==> src/rtl/ser_word_collector.sv <==
// ser_word_collector: assembles contiguous SerOutValid-qualified bits into
// WIDTH-bit words (MSB first) and buffers them in a DEPTH-entry fall-through
// FIFO. Reports dropped words (sticky overflow) and discarded partial words
// (one-cycle frag_err).
// Optional feature macro: SER_WORD_COLLECTOR_SSD_EN -- when defined, SSD shows
// the FIFO occupancy as a registered hex glyph; otherwise SSD is tied to zero.
// DEPTH must be a power of two and at least 2 (at most 8 with the display).
module ser_word_collector #(
    parameter int WIDTH = 8,
    parameter int DEPTH = 4
) (
    input  logic             clk,
    input  logic             rst,
    input  logic             SerOutValid,
    input  logic             SerOut,
    input  logic             rd_en,
    input  logic             clr_err,
    output logic [WIDTH-1:0] par_data,
    output logic             par_valid,
    output logic             fifo_full,
    output logic             overflow,
    output logic             frag_err,
    output logic [6:0]       SSD
);

    localparam int AW = $clog2(DEPTH);
    localparam int CW = AW + 1;
    localparam int BW = $clog2(WIDTH);

    typedef enum logic {IDLE, SHIFT} state_t;

    state_t           state_reg, state_next;
    logic [WIDTH-1:0] shreg_reg, shreg_next;
    logic [BW-1:0]    bit_cnt_reg, bit_cnt_next;
    logic [WIDTH-1:0] push_word;
    logic             push;
    logic             frag_next;

    logic [WIDTH-1:0] mem [DEPTH];
    logic [AW-1:0]    wr_ptr_reg, rd_ptr_reg;
    logic [CW-1:0]    count_reg, count_next;
    logic             full, pop, accept, drop;

    // Assembler next-state: shift on every valid bit, push on the WIDTH-th bit,
    // flag a fragment when the valid run ends with a partial word.
    always_comb begin
        state_next   = state_reg;
        shreg_next   = shreg_reg;
        bit_cnt_next = bit_cnt_reg;
        push         = 1'b0;
        frag_next    = 1'b0;
        push_word    = {shreg_reg[WIDTH-2:0], SerOut};
        case (state_reg)
            IDLE: begin
                if (SerOutValid) begin
                    shreg_next   = push_word;
                    bit_cnt_next = BW'(1);
                    state_next   = SHIFT;
                end
            end
            SHIFT: begin
                if (SerOutValid) begin
                    shreg_next = push_word;
                    if (bit_cnt_reg == BW'(WIDTH - 1)) begin
                        push         = 1'b1;
                        bit_cnt_next = '0;
                    end else begin
                        bit_cnt_next = bit_cnt_reg + BW'(1);
                    end
                end else begin
                    frag_next    = (bit_cnt_reg != '0);
                    bit_cnt_next = '0;
                    state_next   = IDLE;
                end
            end
            default: state_next = IDLE;
        endcase
    end

    // Assembler state register.
    always_ff @(posedge clk or negedge rst) begin
        if (!rst) begin
            state_reg   <= IDLE;
            shreg_reg   <= '0;
            bit_cnt_reg <= '0;
            frag_err    <= 1'b0;
        end else begin
            state_reg   <= state_next;
            shreg_reg   <= shreg_next;
            bit_cnt_reg <= bit_cnt_next;
            frag_err    <= frag_next;
        end
    end

    // FIFO control: a pop in the same cycle frees the slot, so a push into a
    // full FIFO is still accepted when the reader pops at the same time.
    always_comb begin
        full       = (count_reg == CW'(DEPTH));
        pop        = rd_en && (count_reg != '0);
        accept     = push && (!full || pop);
        drop       = push && full && !pop;
        count_next = count_reg;
        case ({accept, pop})
            2'b10:   count_next = count_reg + CW'(1);
            2'b01:   count_next = count_reg - CW'(1);
            default: count_next = count_reg;
        endcase
    end

    // FIFO storage write port; the read side is combinational fall-through.
    always_ff @(posedge clk) begin
        if (accept) begin
            mem[wr_ptr_reg] <= push_word;
        end
    end

    // Pointers, occupancy, registered status flags and the sticky overflow.
    always_ff @(posedge clk or negedge rst) begin
        if (!rst) begin
            wr_ptr_reg <= '0;
            rd_ptr_reg <= '0;
            count_reg  <= '0;
            par_valid  <= 1'b0;
            fifo_full  <= 1'b0;
            overflow   <= 1'b0;
        end else begin
            if (accept) wr_ptr_reg <= wr_ptr_reg + AW'(1);
            if (pop)    rd_ptr_reg <= rd_ptr_reg + AW'(1);
            count_reg <= count_next;
            par_valid <= (count_next != '0);
            fifo_full <= (count_next == CW'(DEPTH));
            if (drop) begin
                overflow <= 1'b1;
            end else if (clr_err) begin
                overflow <= 1'b0;
            end
        end
    end

    // Head word is shown only while the FIFO holds data.
    always_comb begin
        par_data = par_valid ? mem[rd_ptr_reg] : '0;
    end

`ifdef SER_WORD_COLLECTOR_SSD_EN
    logic [6:0] ssd_reg;

    function automatic logic [6:0] hex_glyph(input logic [3:0] n);
        case (n)
            4'h0:    hex_glyph = 7'b0111111;
            4'h1:    hex_glyph = 7'b0000110;
            4'h2:    hex_glyph = 7'b1011011;
            4'h3:    hex_glyph = 7'b1001111;
            4'h4:    hex_glyph = 7'b1100110;
            4'h5:    hex_glyph = 7'b1101101;
            4'h6:    hex_glyph = 7'b1111101;
            4'h7:    hex_glyph = 7'b0000111;
            4'h8:    hex_glyph = 7'b1111111;
            default: hex_glyph = 7'b0000000;
        endcase
    endfunction

    // Display register follows the occupancy one cycle behind.
    always_ff @(posedge clk or negedge rst) begin
        if (!rst) begin
            ssd_reg <= 7'b0111111;
        end else begin
            ssd_reg <= hex_glyph(4'(count_reg));
        end
    end

    assign SSD = ssd_reg;
`else
    assign SSD = 7'b0000000;
`endif

endmodule
==> config.mk <==
export PLATFORM = asap7
export DESIGN_NAME = ser_word_collector
export DESIGN_NICKNAME = d
export VERILOG_FILES = /design/src/rtl/ser_word_collector.sv
export SDC_FILE = /design/constraint.sdc
export NUM_CORES = 1
export LEC_CHECK = 0
export ABC_AREA = 1
export BUFFER_PORTS_ARGS = -buffer_cell BUFx2_ASAP7_75t_R
export CAP_MARGIN = 0
export CORE_ASPECT_RATIO = 1.4
export CORE_MARGIN = 1.2
export CORE_UTILIZATION = 35
export CORNER = TC
export DETAILED_ROUTE_END_ITERATION = 10
export PLACE_DENSITY = 0.57
export SYNTH_ARGS = -nofsm -noshare
export SYNTH_HDL_FRONTEND = slang
export SYNTH_SLANG_ARGS = --single-unit
==> constraint.sdc <==
# times in ps, capacitances in fF
create_clock -name clk -period 330 [get_ports clk]
set_clock_uncertainty 15 [all_clocks]
set_input_delay 49.5 -clock clk [delete_from_list [all_inputs] [get_ports clk]]
set_output_delay 49.5 -clock clk [all_outputs]
set_load 5 [all_outputs]
==> flow_summary_export.csv, run 1 <==
group,metric,value,unit
sta,final_hold_viol_count,0,
route,drtPass1Iterations,3,
floorplanning,num_rows,46,
sta,finalSetupViolCount,0,
cells_and_area,layout.cells.most_common_list,"NAND2x1, AO21x1, OA21x2",
clock_network,cts.sinks,54,
global_route,grt_overflow_total,0,
power_and_ir_drop,switching_share,40.1,%
cells_and_area,layout_commonest_cell,"NAND2x1",
yosys,synthSimpleGateAreaFrac,19.4,%
sta,fmax,3060,MHz
hold_path,hold_class,"in2reg",
cells_and_area,utilization,41.6,%
cells_and_area,diodes,0,
cells_and_area,area_delta_synth_final,15.5,%
worst_setup_path,path_max_fanout,7,
cells_and_area,final_area,46.6,µm²
sta,post-route-min-period,326,ps
route,top_layer_used,"M5",
global_route,grt_pass1_wl,1120,µm
clock_network,clk_pin_slew,31,ps
sta,slew_headroom,60.2,%
power_and_ir_drop,total_power,727,µW
placement,gp_congestion,0.527,
sta,finalSetupTns,0,ps
floorplanning,fp.dieW,11.5,µm
yosys,synth_comb_area_leader,"compound AO/OA/AOI/OAI gates",
clock_network,cts_buffer_depth,2,
power_and_ir_drop,powerDensity,15600,mW/mm²
route,wl_m3,360,µm
floorplanning,start_util,36.0,%
worst_setup_path,critical_path_class,"reg2out",
floorplanning,pin_count,25,
power_and_ir_drop,p_seq_share,31.2,%
worst_setup_path,slowest_stage,"DFFASRHQNx1",
floorplanning,die_y,15.1,µm
floorplanning,dieArea,173,µm²
global_route,grt_max_degree,22,
route,first_iter_violations,34,
sta,worst_pin_slew,127,ps
yosys,synth_top_cell_by_area,"DFFHQNx1",
yosys,synth-xor-area-share,2.38,%
route,drc,0,
run,cap_violations,0,
route,via_count,2452,
yosys,synth_cells,289,
sta,final_max_slew_viol_count,0,
power_and_ir_drop,internal_power,436,µW
yosys,synth_area,40.4,µm²
clock_network,htree_levels,2,
worst_setup_path,cp_data_arrival_time,262,ps
cells_and_area,largest_reg_flops,32,
sta,timing.hold.ws,8.08,ps
worst_setup_path,critPathCaptureType,"output pin",
clock_network,clock_latency,60,ps
clock_network,numCtsBuffers,5,
power_and_ir_drop,p_comb_share,50.8,%
power_and_ir_drop,p_sw,291,µW
yosys,synth_compound_area_share,24.7,%
power_and_ir_drop,p_clk_share,18.0,%
yosys,synth_warnings,1,
yosys,synth-seq-cells,54,
route,routed-wl-m4,28,µm
yosys,seq_area_frac_synth,43.8,%
worst_setup_path,path_delay_family,"buffers and inverters",
cells_and_area,design.final.nets,348,
yosys,synthAdderAreaFrac,0,%
clock_network,cts_root_buf,"BUFx4",
yosys,synth_area_leaders,"DFFHQNx1, DFFASRHQNx1, NAND2x1",
clock_network,tritoncts,"done",
floorplanning,core,112,µm²
yosys,synth.distinct_cells,27,
worst_setup_path,required,266,ps
global_route,grt.total_usage,5.01,%
cells_and_area,fillCellCount,587,
global_route,first_global_vias,2273,
power_and_ir_drop,leakagePower,0.0345,µW
route,antenna_left,0,
power_and_ir_drop,ir_worst_vdd,3.78,mV
route,wl,691,µm
worst_setup_path,slowest_delay,65,ps
cells_and_area,drive_above_1_share,29.2,%
outcome,outcome,"finished, final reports clean",
yosys,synth_area_per_cell,0.140,µm²
placement,place_area,43.9,µm²
sta,fin_crit_sh,98.9,%
route,m2_length,282,µm
placement,dpl.hpwl,469,µm
yosys,synth_top_area_share,23.1,%
worst_setup_path,cp-start-kind,"flip-flop",
sta,grt_setup_unrepaired,"true",
route,wl_per_cell,1.59,µm
worst_setup_path,crit_path_cell_trace,"BUFx6f, BUFx6f, AO21x1, AO21x1, AOI21x1, BUFx3",
route,via_per_inst,5.64,
worst_setup_path,cp_num_buf_inv,3,
placement,numPortBuffers,17,
## power groups by stage
stage | combinational [µW] | clock (µW) | sequential, µW
finish | 369 | 131 | 227
global route | 391 | 139 | 229
CTS | 350 | 134 | 228
detailed placement | 331 | 0 | 234
global placement | 330 | 0 | 233
floorplan | 273 | 0 | 232
## cells by family after synthesis
logic type / after synthesis
AO/OA/AOI/OAI: 99
XOR/XNOR: 6
buffers and inverters: 49
flip-flops: 54
other: 2
AND/OR/NAND/NOR: 79
## path summary, 6_finish.rpt
kind                                                start                    endpoint  slack, ps  depth (start not counted)
worst max-delay path            rd_ptr_reg[1]$_DFFE_PN0P_                 par_data[3]          4                          6
worst min-delay path                          SerOutValid  bit_cnt_reg[0]$_DFFE_PN0P_          8                          4
worst max register to register        state_reg$_DFF_PN0_         mem[2][5]$_DFFE_PP_         26                          8
worst min register to register       overflow$_DFFE_PN0P_        overflow$_DFFE_PN0P_         43                          1
max in group asynchronous                             rst      count_reg[1]$_DFF_PN0_        222                          4
min in group asynchronous                             rst  bit_cnt_reg[2]$_DFFE_PN0P_         14                          3
## worst min-delay path, delay by kind of cell
kind / cells / cell delay, ps
AOI/OAI and AO/OA: 1 / 16
buffers and inverters: 2 / 30
and+or+nand+nor: 1 / 7
## synth_stat cells
master       number
DFFHQNx1         32
OAI22x1           1
BUFx12f           3
AO21x1           40
OA21x2           33
AOI21x1          13
NOR2x1           17
TIEHIx1           1
NOR3x1            3
NOR2x2            3
INVx1            26
AO32x1            1
INVx8             1
OR3x1             3
AND3x1            1
BUFx2            12
AOI211x1          1
AND2x2            2
BUFx6f            5
TIELOx1           1
NAND2x2           4
DFFASRHQNx1      22
XOR2x2            6
INVx3             2
NAND2x1          42
NAND3x1           4
OAI21x1          10
## stage by stage
step,instances,setup slack (ps)
after global placement,415,26.4
after floorplan,316,22.1
after detailed placement,415,25.2
after CTS,432,-0.647
after global routing,435,-6.28
final,435,3.72
## layer usage
metal	up-vias	global-route usage [%]
M2	1366	10.8
M3	61	10.4
M7	-	0
M4	19	1.43
M5	0	1.65
M1	1006	-
M6	0	0
## area by class of cell
cell class                      count  area, µm²  share of cell area [%]
Tie cell                           29       1.27                    2.72
Tap cell                           92       2.68                    5.75
Clock buffer                        7       1.06                    2.28
Timing Repair Buffer               38       3.51                    7.54
Multi-Input combinational cell    184       18.8                    40.3
Sequential cell                    54       17.7                    37.9
Timing Repair inverter              1     0.0583                   0.125
Inverter                           29       1.47                    3.16
Clock inverter                      1      0.117                   0.250
## timing repair
action                     CTS  global route
hold endpoints to repair    24             0
hold buffers                 6             0
cloned                       0             2
setup buffers                3             1
setup endpoints to repair    8             8
pin swaps                    1             5
gates resized for setup      9            11
Note: power is estimated with default switching activity, not from simulation.
==> run 2, diff against run 1 <==
--- a/config.mk
+++ b/config.mk
@@ -10,10 +10,10 @@
 export CAP_MARGIN = 0
 export CORE_ASPECT_RATIO = 1.4
 export CORE_MARGIN = 1.2
-export CORE_UTILIZATION = 35
+export CORE_UTILIZATION = 60
 export CORNER = TC
 export DETAILED_ROUTE_END_ITERATION = 10
-export PLACE_DENSITY = 0.57
+export PLACE_DENSITY = 0.86
 export SYNTH_ARGS = -nofsm -noshare
 export SYNTH_HDL_FRONTEND = slang
 export SYNTH_SLANG_ARGS = --single-unit
==> constraint.sdc (replaced) <==
# times in ps, capacitances in fF
create_clock -name clk -period 370 [get_ports clk]
set_clock_uncertainty 15 [all_clocks]
set_input_delay 55.5 -clock clk [delete_from_list [all_inputs] [get_ports clk]]
set_output_delay 55.5 -clock clk [all_outputs]
set_load 5 [all_outputs]
==> flow_summary_export.csv, run 2 (same netlist as run 1, synthesis figures left out) <==
group,metric,value,unit
outcome,outcome,"finished, final reports clean",
worst_setup_path,path_max_fanout,16,
sta,final_max_slew_viol_count,0,
sta,worst_pin_slew,121,ps
worst_setup_path,critPathCaptureType,"output pin",
power_and_ir_drop,p_clk_share,20.5,%
global_route,grt_util_m4,1.58,%
floorplanning,fp.dieW,9.33,µm
worst_setup_path,crit_path_cell_trace,"BUFx3, AO21x1, AO21x1, AOI21x1, BUFx2",
clock_network,clock_latency,59,ps
power_and_ir_drop,p_sw,247,µW
hold_path,hold_class,"in2reg",
worst_setup_path,required,300,ps
route,first_iter_violations,56,
clock_network,cts.sinks,54,
clock_network,tritoncts,"done",
cells_and_area,area_delta_synth_final,10.8,%
sta,grt_setup_unrepaired,"false",
worst_setup_path,cpMostUsedCell,"AO21x1",
worst_setup_path,cp-start-kind,"flip-flop",
global_route,gr-usage-m3,16.8,%
global_route,use_m2,13.8,%
cells_and_area,largest_reg_flops,32,
floorplanning,num_rows,35,
clock_network,cts_root_buf,"BUFx2",
run,cap_violations,0,
hold_path,hold_depth,4,
route,wl,621,µm
cells_and_area,drive_above_1_share,26.7,%
clock_network,cts_buffer_depth,2,
cells_and_area,layout_commonest_cell,"NAND2x1",
sta,post-route-min-period,343,ps
sta,setup_slack,27.4,ps
route,via_count,2448,
global_route,grt_overflow_total,0,
placement,numPortBuffers,17,
worst_setup_path,rr_worst_depth,7,
sta,fmax,2920,MHz
worst_setup_path,cp_data_arrival_time,272,ps
sta,fin_crit_sh,92.6,%
worst_setup_path,timing.rr.end,"mem[1][0]$_DFFE_PP_",
sta,finalSetupViolCount,0,
sta,finalSetupTns,0,ps
global_route,grt.total_usage,7.11,%
floorplanning,dieArea,113,µm²
clock_network,numCtsBuffers,5,
route,wl_per_cell,1.54,µm
global_route,first_global_vias,2413,
worst_setup_path,slowest_delay,74,ps
route,antenna_left,0,
power_and_ir_drop,internal_power,364,µW
power_and_ir_drop,switching_share,40.4,%
placement,dpl.hpwl,469,µm
floorplanning,pin_count,25,
route,via_per_inst,6.07,
placement,place_ws,42.3,ps
power_and_ir_drop,powerDensity,13700,mW/mm²
floorplanning,die_y,12.1,µm
sta,slew_headroom,62.2,%
global_route,grt_pass1_wl,1070,µm
cells_and_area,layout.cells.most_common_list,"NAND2x1, AO21x1, OA21x2",
cells_and_area,design.final.nets,338,
cells_and_area,diodes,0,
worst_setup_path,cp_num_buf_inv,2,
floorplanning,core,64.8,µm²
route,drtPass1Iterations,3,
power_and_ir_drop,p_comb_share,46.0,%
sta,final_hold_viol_count,0,
global_route,grt_max_degree,23,
route,drc,0,
hold_path,min_to,"bit_cnt_reg[0]$_DFFE_PN0P_",
worst_setup_path,r2r_setup_slack,40,ps
power_and_ir_drop,ir_worst_vdd,2.75,mV
placement,gp_congestion,0.520,
floorplanning,start_util,62.3,%
worst_setup_path,slowest_stage,"DFFASRHQNx1",
worst_setup_path,critical_path_class,"reg2out",
power_and_ir_drop,p_seq_share,33.5,%
worst_setup_path,path_delay_family,"flip-flops",
power_and_ir_drop,leakagePower,0.0328,µW
worst_setup_path,reg2reg_from,"bit_cnt_reg[0]$_DFFE_PN0P_",
clock_network,htree_levels,2,
clock_network,clk_pin_slew,50,ps
hold_path,hp-start,"SerOutValid",
global_route,busiest_layer,"M3",
[run 2: worst reg2reg max path, delay by kind of cell (launching register included)]
| family | cells | stage delay (ps) |
|---|---|---|
| AND/OR/NAND/NOR | 6 | 177 |
| AO/OA/AOI/OAI | 1 | 37 |
| flip-flops | 1 | 89 |
[run 2: worst max path at each step]
stage	end	from	cells after the start
2_1_floorplan	mem[1][1]$_DFFE_PP_	bit_cnt_reg[0]$_DFFE_PN0P_	8
3_5_place_dp	mem[1][2]$_DFFE_PP_	bit_cnt_reg[0]$_DFFE_PN0P_	7
6_report	par_data[2]	rd_ptr_reg[1]$_DFFE_PN0P_	5
3_3_place_gp	mem[1][5]$_DFFE_PP_	bit_cnt_reg[0]$_DFFE_PN0P_	7
5_1_grt	par_data[5]	rd_ptr_reg[1]$_DFFE_PN0P_	5
4_1_cts	par_data[7]	rd_ptr_reg[1]$_DFFE_PN0P_	5
[run 2: repair_timing]
| item | CTS | global route |
|---|---|---|
| setup endpoints to repair | 0 | 8 |
| gates resized for setup | 0 | 1 |
| hold endpoints to repair | 24 | 1 |
| hold buffers | 4 | 1 |
| setup buffers | 0 | 0 |
[run 2: per-layer routing]
metal / part of all wire (%) / routed length, µm
M5: 2.6 / 16
M3: 57 / 357
M7: 0 / 0
M4: 4.2 / 26
M2: 35 / 220
M6: 0 / 0
[run 2: per-stage QoR]
step                total power, µW  hold slack, ps  util (%)  instances  cell area (µm²)
floorplan                       450            19.3         -        316             41.5
global placement                489            42.9      66.4        390             43.0
detailed placement              492            43.3      66.4        390             43.0
CTS                             613           0.227      68.9        402             44.6
global route                    632            9.23      69.0        403             44.7
finish                          611            11.1      69.0        403             44.7
[run 2: cell type report]
cell class / instances / area, µm²
fill: 351 / 20.1
multi-input combinational: 184 / 18.8
sequential: 54 / 17.7
timing repair buffer: 29 / 2.22
tap: 70 / 2.04
inverter: 29 / 1.44
tie: 29 / 1.27
clock buffer: 7 / 1.24
clock inverter: 1 / 0.0729
[run 2: power groups by stage]
stage | Combinational [µW] | Sequential (µW) | Clock, µW
6_report | 281 | 205 | 125
4_1_cts | 282 | 205 | 126
2_1_floorplan | 243 | 207 | 0
3_3_place_gp | 278 | 211 | 0
3_5_place_dp | 281 | 211 | 0
5_1_grt | 295 | 207 | 130
==> run 3, diff against run 2 <==
--- a/config.mk
+++ b/config.mk
@@ -14,6 +14,7 @@
 export CORNER = TC
 export DETAILED_ROUTE_END_ITERATION = 10
 export PLACE_DENSITY = 0.86
+export SLEW_MARGIN = 15
 export SYNTH_ARGS = -nofsm -noshare
 export SYNTH_HDL_FRONTEND = slang
 export SYNTH_SLANG_ARGS = --single-unit
==> constraint.sdc (replaced) <==
# times in ps, capacitances in fF
create_clock -name clk -period 320 [get_ports clk]
set_clock_uncertainty 15 [all_clocks]
set_input_delay 48 -clock clk [delete_from_list [all_inputs] [get_ports clk]]
set_output_delay 48 -clock clk [all_outputs]
set_load 5 [all_outputs]
==> flow_summary_export.csv, run 3 (same netlist as run 1, synthesis figures left out) <==
group,metric,value,unit
sta,post-route-min-period,322,ps
route,drtPass1Iterations,4,
power_and_ir_drop,powerDensity,15200,mW/mm²
power_and_ir_drop,ir_worst_vdd,3.10,mV
sta,timing.hold.ws,7.45,ps
worst_setup_path,path_delay_family,"flip-flops",
worst_setup_path,cp_num_buf_inv,2,
clock_network,htree_levels,2,
hold_path,hold_class,"in2reg",
sta,finalSetupViolCount,5,
worst_setup_path,cpMostUsedCell,"AO21x1",
clock_network,clock_latency,59,ps
cells_and_area,diodes,0,
cells_and_area,area_delta_synth_final,12.0,%
route,drc,0,
worst_setup_path,slowest_stage,"DFFASRHQNx1",
global_route,first_global_vias,2377,
cells_and_area,design.final.nets,347,
sta,fin_crit_sh,101,%
floorplanning,core,64.8,µm²
worst_setup_path,rr_worst_depth,9,
sta,final_max_slew_viol_count,0,
clock_network,cts_root_buf,"BUFx2",
cells_and_area,drive_above_1_share,28.4,%
global_route,grt_max_degree,23,
clock_network,numCtsBuffers,5,
route,antenna_left,0,
sta,slew_headroom,60.6,%
sta,final_hold_viol_count,0,
clock_network,tritoncts,"done",
floorplanning,die_y,12.1,µm
route,via_per_inst,6.11,
worst_setup_path,cp_data_arrival_time,259,ps
placement,gp_congestion,0.535,
worst_setup_path,critical_path_class,"reg2out",
placement,dpl.hpwl,437,µm
global_route,grt.total_usage,7.11,%
sta,grt_setup_unrepaired,"true",
global_route,grt_pass1_wl,1060,µm
sta,fmax,3110,MHz
clock_network,clk_pin_slew,45,ps
run,cap_violations,0,
sta,finalSetupTns,-5.64,ps
sta,setup_slack,-1.86,ps
power_and_ir_drop,leakagePower,0.0333,µW
route,first_iter_violations,45,
global_route,grt_overflow_total,0,
worst_setup_path,critical_path_cell_count,5,
sta,worst_pin_slew,126,ps
floorplanning,fp.dieW,9.33,µm
cells_and_area,layout.cells.most_common_list,"NAND2x1, AO21x1, OA21x2",
worst_setup_path,path_max_fanout,16,
worst_setup_path,critPathCaptureType,"output pin",
hold_path,hold_depth,4,
worst_setup_path,required,257,ps
outcome,violations,"setup timing",
clock_network,cts_buffer_depth,2,
cells_and_area,layout_commonest_cell,"NAND2x1",
route,wl,627,µm
cells_and_area,fillCellCount,354,
floorplanning,dieArea,113,µm²
outcome,outcome,"complete, but fails checks",
worst_setup_path,crit_path_cell_trace,"BUFx4f, AO21x1, AO21x1, AOI21x1, BUFx3",
floorplanning,start_util,62.3,%
route,wl_per_cell,1.52,µm
worst_setup_path,cp-start-kind,"flip-flop",
placement,numPortBuffers,17,
clock_network,cts.sinks,54,
floorplanning,pin_count,25,
worst_setup_path,slowest_delay,72,ps
floorplanning,num_rows,35,
route,via_count,2516,
cells_and_area,largest_reg_flops,32,
run 3: layout make-up:
type	instances	area [µm²]	area share (%)
clock buffers	6	0.481	1.06
clock inverters	2	0.146	0.323
inverters	29	1.43	3.16
multi-input cells	184	18.8	41.6
flip-flops and latches	54	17.7	39.1
well taps	70	2.04	4.52
tie cells	29	1.27	2.81
repair buffers	38	3.37	7.45
run 3: where the power goes:
group	switching (µW)	internal, µW	total [µW]
sequential	23.5	211	235
combinational	205	160	365
clock	62.6	24.4	87.0
total	291	396	687
run 3: metrics by stage:
stage | utilization, % | worst slack [ps] | area [µm²] | cells | total power (µW)
2_1_floorplan | - | 12.1 | 41.5 | 316 | 520
3_3_place_gp | 67.1 | 31.0 | 43.5 | 395 | 576
3_5_place_dp | 67.1 | 25.7 | 43.5 | 395 | 579
4_1_cts | 69.6 | -2.27 | 45.1 | 411 | 690
5_1_grt | 69.7 | -11.8 | 45.2 | 412 | 712
6_report | 69.7 | -1.86 | 45.2 | 412 | 687
run 3: path summary, 6_finish.rpt:
path                       slack [ps]                       from                    to
max in group asynchronous         251                        rst  overflow$_DFFE_PN0P_
max reg2reg                        21     count_reg[0]$_DFF_PN0_   par_valid$_DFF_PN0_
min in group asynchronous           9                        rst   fifo_full$_DFF_PN0_
min                                 7                    clr_err  overflow$_DFFE_PN0P_
min reg2reg                        43       overflow$_DFFE_PN0P_  overflow$_DFFE_PN0P_
max                                -2  rd_ptr_reg[1]$_DFFE_PN0P_           par_data[7]
run 3: tightest hold or removal path, stage by stage:
cell,delay (ps)
BUFx2,14
BUFx2,16
BUFx2,17
OAI22x1,8
run 3: what timing repair did:
action | in CTS | in global routing
endpoints found under the hold margin | 28 | 1
gates resized for setup | 14 | 0
setup endpoints to repair | 8 | 8
pin swaps | 1 | 4
hold buffers | 5 | 1
setup buffers | 3 | 0
cloned | 0 | 0
run 3: metal layers:
layer | vias to the layer above | routed length, µm | GRT usage (%)
M1 | 1004 | - | -
M2 | 1368 | 219 | 14.2
M7 | - | 0 | 0
M3 | 118 | 348 | 16.5
M5 | 0 | 19 | 2.07
M6 | 0 | 0 | 0
M4 | 26 | 39 | 1.48
